<file path="src/rtl/mmio_arbiter.sv">
// rtl/mmio_arbiter.sv - two-requester round-robin MMIO arbiter with CLINT/UART address decode
// Optional owner lock is compiled in with MMIO_ARB_LOCK_EN.
module mmio_arbiter #(
   parameter int              N_REQ          = 2,
   parameter int              XLEN           = 32,
   parameter logic [XLEN-1:0] CLINT_BASE     = 32'h0200_0000,
   parameter logic [XLEN-1:0] CLINT_MEM_SIZE = 32'h0001_0000,
   parameter logic [XLEN-1:0] UART_BASE      = 32'h1000_0000,
   parameter logic [XLEN-1:0] UART_MEM_SIZE  = 32'h0000_1000,
   localparam int             CW             = $clog2(CLINT_MEM_SIZE),
   localparam int             UW             = $clog2(UART_MEM_SIZE)
) (
   input  logic                       i_clk,
   input  logic                       i_rst,
   input  logic [N_REQ-1:0]           i_req,
   input  logic [N_REQ-1:0]           i_we,
   input  logic [N_REQ-1:0][XLEN-1:0] i_addr,
   input  logic [N_REQ-1:0][XLEN-1:0] i_wdata,
   input  logic [N_REQ-1:0]           i_lock,
   output logic [N_REQ-1:0]           o_gnt,
   output logic [N_REQ-1:0]           o_rvalid,
   output logic [XLEN-1:0]            o_rdata,
   output logic                       o_err,
   output logic                       o_clint_we,
   output logic [CW-1:0]              o_clint_addr,
   output logic [XLEN-1:0]            o_clint_wdata,
   input  logic [XLEN-1:0]            i_clint_rdata,
   output logic                       o_uart_re,
   output logic                       o_uart_we,
   output logic [UW-1:0]              o_uart_addr,
   output logic [XLEN-1:0]            o_uart_wdata,
   input  logic [XLEN-1:0]            i_uart_rdata
);

   typedef enum logic [1:0] {IDLE, ACCESS, WAIT, RESP} state_t;

   state_t            state_q, state_d;
   logic              id_q, id_d;
   logic              we_q, we_d;
   logic              clint_hit_q, clint_hit_d;
   logic              uart_hit_q, uart_hit_d;
   logic              last_q, last_d;
   logic [N_REQ-1:0]  gnt_q, gnt_d;
   logic [N_REQ-1:0]  rvalid_q, rvalid_d;
   logic [XLEN-1:0]   rdata_q, rdata_d;
   logic              err_q, err_d;
   logic              clint_we_q, clint_we_d;
   logic [CW-1:0]     clint_addr_q, clint_addr_d;
   logic [XLEN-1:0]   clint_wdata_q, clint_wdata_d;
   logic              uart_re_q, uart_re_d;
   logic              uart_we_q, uart_we_d;
   logic [UW-1:0]     uart_addr_q, uart_addr_d;
   logic [XLEN-1:0]   uart_wdata_q, uart_wdata_d;

   logic [N_REQ-1:0]  req_eff;
   logic              win;
   logic [XLEN-1:0]   win_addr;
   logic              sel_clint, sel_uart;

`ifdef MMIO_ARB_LOCK_EN
   logic              lock_q, lock_d;

   // While locked only the last-served requester is visible to the arbiter.
   assign req_eff = lock_q ? (i_req & {last_q, ~last_q}) : i_req;
`else
   logic              unused_lock;

   assign unused_lock = ^i_lock;
   assign req_eff     = i_req;
`endif

   always_comb begin
      win = 1'b0;
      if (req_eff == 2'b11) begin
         win = ~last_q;
      end else begin
         win = req_eff[1];
      end
   end

   assign win_addr  = i_addr[win];
   assign sel_clint = (win_addr >= CLINT_BASE) && (win_addr < CLINT_BASE + CLINT_MEM_SIZE);
   assign sel_uart  = (win_addr >= UART_BASE) && (win_addr < UART_BASE + UART_MEM_SIZE);

   always_comb begin
      state_d       = state_q;
      id_d          = id_q;
      we_d          = we_q;
      clint_hit_d   = clint_hit_q;
      uart_hit_d    = uart_hit_q;
      last_d        = last_q;
      gnt_d         = gnt_q;
      rdata_d       = rdata_q;
      clint_addr_d  = clint_addr_q;
      clint_wdata_d = clint_wdata_q;
      uart_addr_d   = uart_addr_q;
      uart_wdata_d  = uart_wdata_q;
      rvalid_d      = '0;
      err_d         = 1'b0;
      clint_we_d    = 1'b0;
      uart_re_d     = 1'b0;
      uart_we_d     = 1'b0;
`ifdef MMIO_ARB_LOCK_EN
      lock_d        = lock_q;
`endif
      unique case (state_q)
         IDLE: begin
            if (|req_eff) begin
               id_d        = win;
               we_d        = i_we[win];
               clint_hit_d = sel_clint;
               uart_hit_d  = sel_uart;
               gnt_d       = '0;
               gnt_d[win]  = 1'b1;
               // Strobes are registered here so they appear exactly in ACCESS.
               if (sel_clint) begin
                  clint_addr_d  = CW'(win_addr - CLINT_BASE);
                  clint_wdata_d = i_wdata[win];
                  clint_we_d    = i_we[win];
               end
               if (sel_uart) begin
                  uart_addr_d  = UW'(win_addr - UART_BASE);
                  uart_wdata_d = i_wdata[win];
                  uart_we_d    = i_we[win];
                  uart_re_d    = ~i_we[win];
               end
               state_d = ACCESS;
            end
         end
         ACCESS: begin
            state_d = WAIT;
         end
         WAIT: begin
            rdata_d = '0;
            if (!we_q && clint_hit_q) begin
               rdata_d = i_clint_rdata;
            end else if (!we_q && uart_hit_q) begin
               rdata_d = i_uart_rdata;
            end
            rvalid_d[id_q] = 1'b1;
            err_d          = ~(clint_hit_q | uart_hit_q);
            state_d        = RESP;
         end
         RESP: begin
            last_d  = id_q;
            gnt_d   = '0;
`ifdef MMIO_ARB_LOCK_EN
            lock_d  = i_lock[id_q];
`endif
            state_d = IDLE;
         end
         default: begin
            state_d = IDLE;
         end
      endcase
   end

   always_ff @(posedge i_clk) begin
      if (!i_rst) begin
         state_q       <= IDLE;
         id_q          <= 1'b0;
         we_q          <= 1'b0;
         clint_hit_q   <= 1'b0;
         uart_hit_q    <= 1'b0;
         last_q        <= 1'b1;
         gnt_q         <= '0;
         rvalid_q      <= '0;
         rdata_q       <= '0;
         err_q         <= 1'b0;
         clint_we_q    <= 1'b0;
         clint_addr_q  <= '0;
         clint_wdata_q <= '0;
         uart_re_q     <= 1'b0;
         uart_we_q     <= 1'b0;
         uart_addr_q   <= '0;
         uart_wdata_q  <= '0;
`ifdef MMIO_ARB_LOCK_EN
         lock_q        <= 1'b0;
`endif
      end else begin
         state_q       <= state_d;
         id_q          <= id_d;
         we_q          <= we_d;
         clint_hit_q   <= clint_hit_d;
         uart_hit_q    <= uart_hit_d;
         last_q        <= last_d;
         gnt_q         <= gnt_d;
         rvalid_q      <= rvalid_d;
         rdata_q       <= rdata_d;
         err_q         <= err_d;
         clint_we_q    <= clint_we_d;
         clint_addr_q  <= clint_addr_d;
         clint_wdata_q <= clint_wdata_d;
         uart_re_q     <= uart_re_d;
         uart_we_q     <= uart_we_d;
         uart_addr_q   <= uart_addr_d;
         uart_wdata_q  <= uart_wdata_d;
`ifdef MMIO_ARB_LOCK_EN
         lock_q        <= lock_d;
`endif
      end
   end

   assign o_gnt         = gnt_q;
   assign o_rvalid      = rvalid_q;
   assign o_rdata       = rdata_q;
   assign o_err         = err_q;
   assign o_clint_we    = clint_we_q;
   assign o_clint_addr  = clint_addr_q;
   assign o_clint_wdata = clint_wdata_q;
   assign o_uart_re     = uart_re_q;
   assign o_uart_we     = uart_we_q;
   assign o_uart_addr   = uart_addr_q;
   assign o_uart_wdata  = uart_wdata_q;

endmodule
</file>
<file path="config.mk">
export PLATFORM = asap7
export DESIGN_NAME = mmio_arbiter
export DESIGN_NICKNAME = d
export VERILOG_FILES = /design/src/rtl/mmio_arbiter.sv
export SDC_FILE = /design/constraint.sdc
export NUM_CORES = 1
export LEC_CHECK = 0
export ABC_AREA = 0
export BUFFER_PORTS_ARGS = -buffer_cell BUFx2_ASAP7_75t_R
export CAP_MARGIN = 20
export CORE_MARGIN = 1.2
export CORE_UTILIZATION = 50
export CORNER = BC
export DETAILED_ROUTE_END_ITERATION = 7
export PLACE_DENSITY_LB_ADDON = 0.05
export SLEW_MARGIN = 20
export SYNTH_ARGS = -nofsm -noshare
export SYNTH_HDL_FRONTEND = slang
export SYNTH_SLANG_ARGS = --single-unit
</file>
<file path="constraint.sdc">
# times in ps, capacitances in fF
create_clock -name i_clk -period 435 [get_ports i_clk]
set_input_delay 21.75 -clock i_clk [delete_from_list [all_inputs] [get_ports i_clk]]
set_output_delay 21.75 -clock i_clk [all_outputs]
set_load 1 [all_outputs]
</file>
# After elaboration in Yosys (flattened, before gate mapping)
# Index checks and enable logic that the tools add are counted.
# op_classes
mux	17
n_eq_ne	5
bitwise	4
n_reduce_logical	17
addsub	2
magnitude_cmp	8
# ops
op	count
$mux 32	6
$ge 32x26->1 const B	1
$ge 32x29->1 const B	1
$lt 32x26->1 const B	1
$lt 32x29->1 const B	1
$sub 16x1->16 const B	1
$sub 12x1->12 const B	1
$pmux 2 s4	1
$reduce_and 4->1	2
$eq 2x2->1 const B	3
$logic_and 1x1->1	6
$reduce_and 2->1	3
$reduce_and 3->1	2
$mux 1	5
$lt 1x2->1 const B	2
$mux 2	2
$pmux 2 s2	1
$not 1->1	3
$demux 1 s1	2
$eq 2x1->1 const B	1
$ge 1x1->1 const B	2
$logic_not 2->1	1
$ne 2x2->1 const B	1
$reduce_bool 2->1	1
other kinds (3)	3
# word_totals
ff_bits	139
word_cells	70
inputBits	200

# Depth between registers and ports, before layout
# Gate-level depths: netlist of run 1.
# logic_depth
word_depth	8
mapped_depth	9

# Least setup slack after synthesis of run 1
# No wires, ideal clock.
# synth_timing
path_type	register -> register
start	reg state_q[0]
end	reg clint_addr_q[12] (netlist: o_clint_addr[12])
setup_ps	15.2
path_stages_with_launch	10
path_buffers	3
path_slack_ps	225.0
t_arrival_ps	194.8
cell_sequence	DFFHQNx1 -> BUFx2 -> NAND2x1 -> AO211x2 -> OA33x2 -> AO21x2 -> BUFx12f -> BUFx12f -> NAND2x1 -> OA211x2
# synth_between
elab_chain_len	2
# synth_rtl
item	line_no	rtl
start: declaration	37	state_t state_q, state_d;
start signal: assignment	181	state_q <= state_d;
$logic_not 2->1	106	unique case (state_q)
$reduce_and 3->1 (no line)	-	
end signal: assignment	192	clint_addr_q <= clint_addr_d;
end: declaration	48	logic [CW-1:0] clint_addr_q, clint_addr_d;
# No other way between the ends.
# A chain may end at the register's enable or synchronous reset.

# Final worst setup path of run 1
# layout_timing
start	reg last_q
end	reg clint_wdata_q[16] (netlist: o_clint_wdata[16])
# layout_between
elab_chain_len	7
elab_cells_between_ends	10
# layout_rtl
item	line_no	rtl
start: declaration	42	logic last_q, last_d;
start signal: assignment	186	last_q <= last_d;
$not 1->1 (*)	75	win = ~last_q;
$mux 1 (*)	74	if (req_eff == 2'b11) begin
$mux 32 (implied by the code) (2 in series)	81	assign win_addr = i_addr[win];
$ge 32x26->1 or $lt 32x26->1 (tied branches)	82	assign sel_clint = (win_addr >= CLINT_BASE) && (win_addr < CLINT_BASE + CLINT_MEM_SIZE);
$logic_and 1x1->1	82	
$reduce_and 3->1 (no line)	-	
end signal: assignment	193	clint_wdata_q <= clint_wdata_d;
end: declaration	49	logic [XLEN-1:0] clint_wdata_q, clint_wdata_d;
# Mark *: on every way between the ends. The rest lies on a longest branch, timed or not. The select of a mux whose other input is x is not followed.

==> impl_metrics.ini, run 1 <==
[run_status]
status = completed

[sta]
fin_crit_ps = 296
final.setup_skew_ps = 3.17
worst_slew_pin_slew_ps = 168
setup_viol = 0
final_max_slew_viol_count = 0
hold_viol = 0
slew_headroom = 0.474
postLayoutSetupSlackWorst_ps = 139
tns_ps = 0
rsz0062_at_grt = false
clock.fmax_mhz = 3380
finalCritPeriodShare = 0.681

[layout]
drive_gt1_frac = 0.578
layout.nets = 1394
diodes = 0
syn_to_final_growth_pct = 35.2

[floorplan]
die_h_um = 16.4
die_w_um = 16.4
core_area_um2 = 193
rows = 51
num_io_pins = 332
initial_core_util = 0.512
dieArea_um2 = 270

[synthesis]
ys.flop_type = DFFHQNx1
yosysUniqueCellTypes = 25
ys_ff_latch = 139
synthTopCellsByArea = DFFHQNx1, AND2x2, AO21x2, AND3x1, INVx1
synthArstFlopShare = 0
netlist_instances = 803
yosysWarnings = 1
yosysTopAreaCellShare = 0.411
synth.largest_area_cell = DFFHQNx1
syn-cell-area_um2 = 98.5
yosysSeqAreaShare = 0.411
synth_fp_nets = 1003
yosys-top-cells-count = INVx1, DFFHQNx1, AND2x2, AND3x1, AO21x2
syn_avg_cell_area_um2 = 0.123
yosysMostFrequentCell = INVx1

[clock_tree]
cts_setup_buffers = 0
cts_tree = built
cts_resized = 0
htreeDepth = 4
clkSlewWorstSetupHoldPaths_ps = 11
cts-root-buf = BUFx4
cts_sinks = 139
worstSkewPairLatency_ps = 61
numCtsBuffers = 17
cts_hold_buf = 92
cts.path.max_buffers = 2

[grt]
grt_max_degree = 66
grt_pass1_vias = 8262
grt_usage = 0.115
grt_pass1_wl_um = 3980
gr-total-overflow = 0

[critical_path]
worstSetupPathType = register to register
cp_data_required_time_ps = 492
start_kind = register
end_kind = register
path_max_fanout = 53
cp.arrival_ps = 354

[power]
vdd_ir_drop_max_uv = 3440
powerDensity_nw_per_um2 = 9530
pwr-share-clk = 0.461
p_int_uw = 990
pwr-share-seq = 0.398
swShare = 0.220
p_switching_uw = 280
combPwrFrac = 0.141
leakage_uw = 0.0921

[drt]
wl_per_cell_um = 2.01
num_vias = 8706
drtPass1Iterations = 4
m4_length_um = 354
drcViolationCount = 0
routed_wl_um = 2640
m2Wirelength_um = 943
drt-initial-drc-count = 268
ant_nets = 0
wl_m3_um = 1170
viasPerCell = 6.66

[place]
dp_hpwl_um = 1840
gp_congestion = 0.562
port_buffers = 329
dp_slack_ps = 140

[job]
maxCapViolations = 0

[min_path]
hp-class = input pin to register
-- stage by stage --
stage	hold slack, ps	cell area (um2)	total power (uW)	util	cells
finish	1.75	133	1270	0.692	1308
global route	0.167	133	1300	0.692	1308
CTS	0.0237	133	1270	0.688	1299
detailed placement	40.7	120	676	0.622	1176
global placement	41.6	119	674	0.618	1174
floorplan	38.6	98.5	617	-	803
-- cells in the final DEF, fill, tap and decap left out, drive strengths merged --
cell,Yosys,final
OR4,8,8
AND4,2,2
BUF,63,461
AND2,101,101
INV,145,150
NOR2,8,8
OR5,2,2
NAND2,11,11
AOI21,1,1
AO211,2,2
OR3,9,9
DFFHQN,139,139
AO21,143,143
OA21,5,5
AND3,93,93
OA211,37,37
AO221,32,32
AO22,1,1
OA33,1,1
-- flip-flops by register name, summed over array words and instances, names as in the netlist, 2 cells and up --
register       flops
o_clint_wdata     32
o_gnt              2
o_uart_wdata      32
o_rdata           32
o_rvalid           2
o_uart_addr       12
state_q            2
o_clint_addr      16
-- power groups by stage --
stage / combinational, uW / clock (uW) / sequential [uW]
floorplan: 97.5 / 0 / 519
global placement: 153 / 0 / 521
detailed placement: 155 / 0 / 521
CTS: 176 / 589 / 506
global route: 187 / 605 / 506
finish: 179 / 586 / 506
-- final timing paths --
check	startpoint	endpoint	slack (ps)	cells past startpoint
worst min-delay path	i_uart_rdata[3]	o_rdata[3]$_SDFFE_PN0P_	2	3
worst max register to register	last_q$_SDFFE_PN1P_	o_clint_wdata[16]$_SDFFE_PN0P_	139	6
worst max-delay path	last_q$_SDFFE_PN1P_	o_clint_wdata[16]$_SDFFE_PN0P_	139	6
worst min register to register	uart_hit_q$_SDFFE_PN0P_	o_err$_SDFF_PN0_	41	1
-- logic make-up after synthesis --
group           after synthesis  share of synthesized area
flops                       139                      0.411
buf+inv                     208                      0.133
simple gates                234                      0.212
compound gates              222                      0.244
-- final cells by class --
class                   count  area (um2)
clock inverters             5       0.423
flip-flops and latches    139        40.5
well taps                 102        2.97
repair buffers            435        32.3
multi-input cells         456        45.0
inverters                 145        6.34
fillers                  1100        59.3
clock buffers              26        5.76
-- critical path, cell delays in order (launching register included) --
cell	delay [ps]
DFFHQNx1	43
INVx1	15
AO21x1	61
OR3x2	39
AO21x2	69
AND3x1	32
AO21x2	18
-- layer usage --
layer	vias up	track usage	part of all wire
M1	3450	-	-
M2	4405	0.245	0.36
M3	647	0.217	0.44
M4	204	0.0591	0.13
M5	0	0.0448	0.065
M6	0	0	0
M7	-	0	0
Note: power is estimated with default switching activity, not from simulation.
==> run 2: changes to the inputs <==
clock period = 300 ps   (was 435 ps; I/O delays follow)
==> impl_metrics.ini, run 2 (synthesis gave the netlist of run 1 again) <==
[power]
leakage_uw = 0.0943
vdd_ir_drop_max_uv = 5080
powerDensity_nw_per_um2 = 13600

[layout]
drive_gt1_frac = 0.591
nFillCells = 1051
diodes = 0
fin_area_um2 = 136
syn_to_final_growth_pct = 37.9
layout.nets = 1431
mostFrequentLayoutCells = BUFx2, INVx1, DFFHQNx1, AND2x2, AND3x1
final_common_cell = BUFx2

[sta]
final_max_slew_viol_count = 0
hold_viol = 0
finalCritPeriodShare = 0.806
setup_viol = 0
fin_crit_ps = 242
final.setup_skew_ps = 3.21
slew_headroom = 0.510
tns_ps = 0
worst_slew_pin_slew_ps = 157
rsz0062_at_grt = false
clock.fmax_mhz = 4130

[clock_tree]
htreeDepth = 4
cts-root-buf = BUFx4
cts_tree = built
cts_resized = 0
cts.path.max_buffers = 2
cts_setup_buffers = 0
clkSlewWorstSetupHoldPaths_ps = 12
numCtsBuffers = 17
cts_hold_buf = 129
worstSkewPairLatency_ps = 62
cts_sinks = 139

[floorplan]
initial_core_util = 0.512
rows = 51
num_io_pins = 332
die_h_um = 16.4
dieArea_um2 = 270
core_area_um2 = 193
die_w_um = 16.4

[grt]
grt_pass1_vias = 8528
grt_usage = 0.115
gr-total-overflow = 0
grt_max_degree = 78
grt_pass1_wl_um = 3980

[critical_path]
rr_endpoint = o_uart_wdata[14]$_SDFFE_PN0P_
cp_top_family = compound AO/OA/AOI/OAI gates
cp.arrival_ps = 299
worstSetupPathType = register to register
crit_chain = NAND2x1, AO211x2, OA33x2, AO21x2, BUFx6f, AND3x1, AO21x2
crit_buf_inv = 1
start_kind = register
crit_top_cell = AO21x2
path_max_fanout = 45
rr_startpoint = state_q[0]$_SDFFE_PN0P_
slowest_delay_ps = 57
rr_worst_depth = 7
cp_slowest_cell = DFFHQNx1
cp_data_required_time_ps = 357
end_kind = register
r2r_setup_slack_ps = 58

[min_path]
hp-class = input pin to register
hp-start = i_addr[46]
hold-path-cell-count = 4
min_to = o_clint_addr[14]$_SDFFE_PN0P_

[drt]
routed_wl_um = 2630
drt-initial-drc-count = 265
drtPass1Iterations = 4
viasPerCell = 6.50
num_vias = 8738
ant_nets = 0
wl_per_cell_um = 1.95
drcViolationCount = 0

[place]
gp_congestion = 0.558
dp_hpwl_um = 1870
placed_area_um2 = 120
port_buffers = 329

[run_status]
status = completed

[job]
maxCapViolations = 0
## run 2: metal layers
metal,global-route usage,vias to the layer above,wire [um]
M1,-,3524,-
M2,0.230,4390,908
M3,0.224,622,1180
M4,0.0643,202,360
M5,0.0447,0,177
M6,0,0,0
M7,0,-,0
## run 2: through the flow
stage,hold WS (ps),total power (uW),cells,worst slack (ps),util
final,2.43,1850,1345,58.1,0.706
after global routing,0.412,1890,1345,52.2,0.706
after CTS,0.410,1850,1342,65.0,0.704
after global placement,41.5,978,1182,65.5,0.623
after detailed placement,40.2,979,1182,62.6,0.623
after floorplan,33.4,895,803,90.0,-
## run 2: how the worst max path moves through the flow
stage,depth (start not counted),start,endpoint
floorplan,9,state_q[0]$_SDFFE_PN0P_,o_clint_addr[12]$_SDFFE_PN0P_
finish,7,state_q[0]$_SDFFE_PN0P_,o_uart_wdata[14]$_SDFFE_PN0P_
global route,7,state_q[0]$_SDFFE_PN0P_,o_clint_wdata[31]$_SDFFE_PN0P_
detailed placement,7,state_q[0]$_SDFFE_PN0P_,o_clint_wdata[15]$_SDFFE_PN0P_
CTS,7,state_q[0]$_SDFFE_PN0P_,o_clint_wdata[13]$_SDFFE_PN0P_
global placement,7,state_q[0]$_SDFFE_PN0P_,o_clint_wdata[18]$_SDFFE_PN0P_
## run 2: area by class of cell
type                    count  area (um2)  area share
flip-flops and latches    139        40.5       0.298
clock inverters             8       0.773     0.00569
inverters                 145        6.34      0.0467
well taps                 102        2.97      0.0219
repair buffers            472        34.9       0.257
clock buffers              23        5.42      0.0399
multi-input cells         456        45.0       0.331
## run 2: power breakdown
part / internal, uW / leakage (uW) / switching [uW]
sequential: 725 / 0.0228 / 7.68
clock: 537 / 0.00591 / 310
combinational: 162 / 0.0655 / 105
total: 1420 / 0.0943 / 423
## run 2: worst reg2reg max path: stages (launching register included)
cell and delay [ps]:
DFFHQNx1 57, NAND2x1 15, AO211x2 23, OA33x2 31, AO21x2 20, BUFx6f 16
AND3x1 58, AO21x2 18
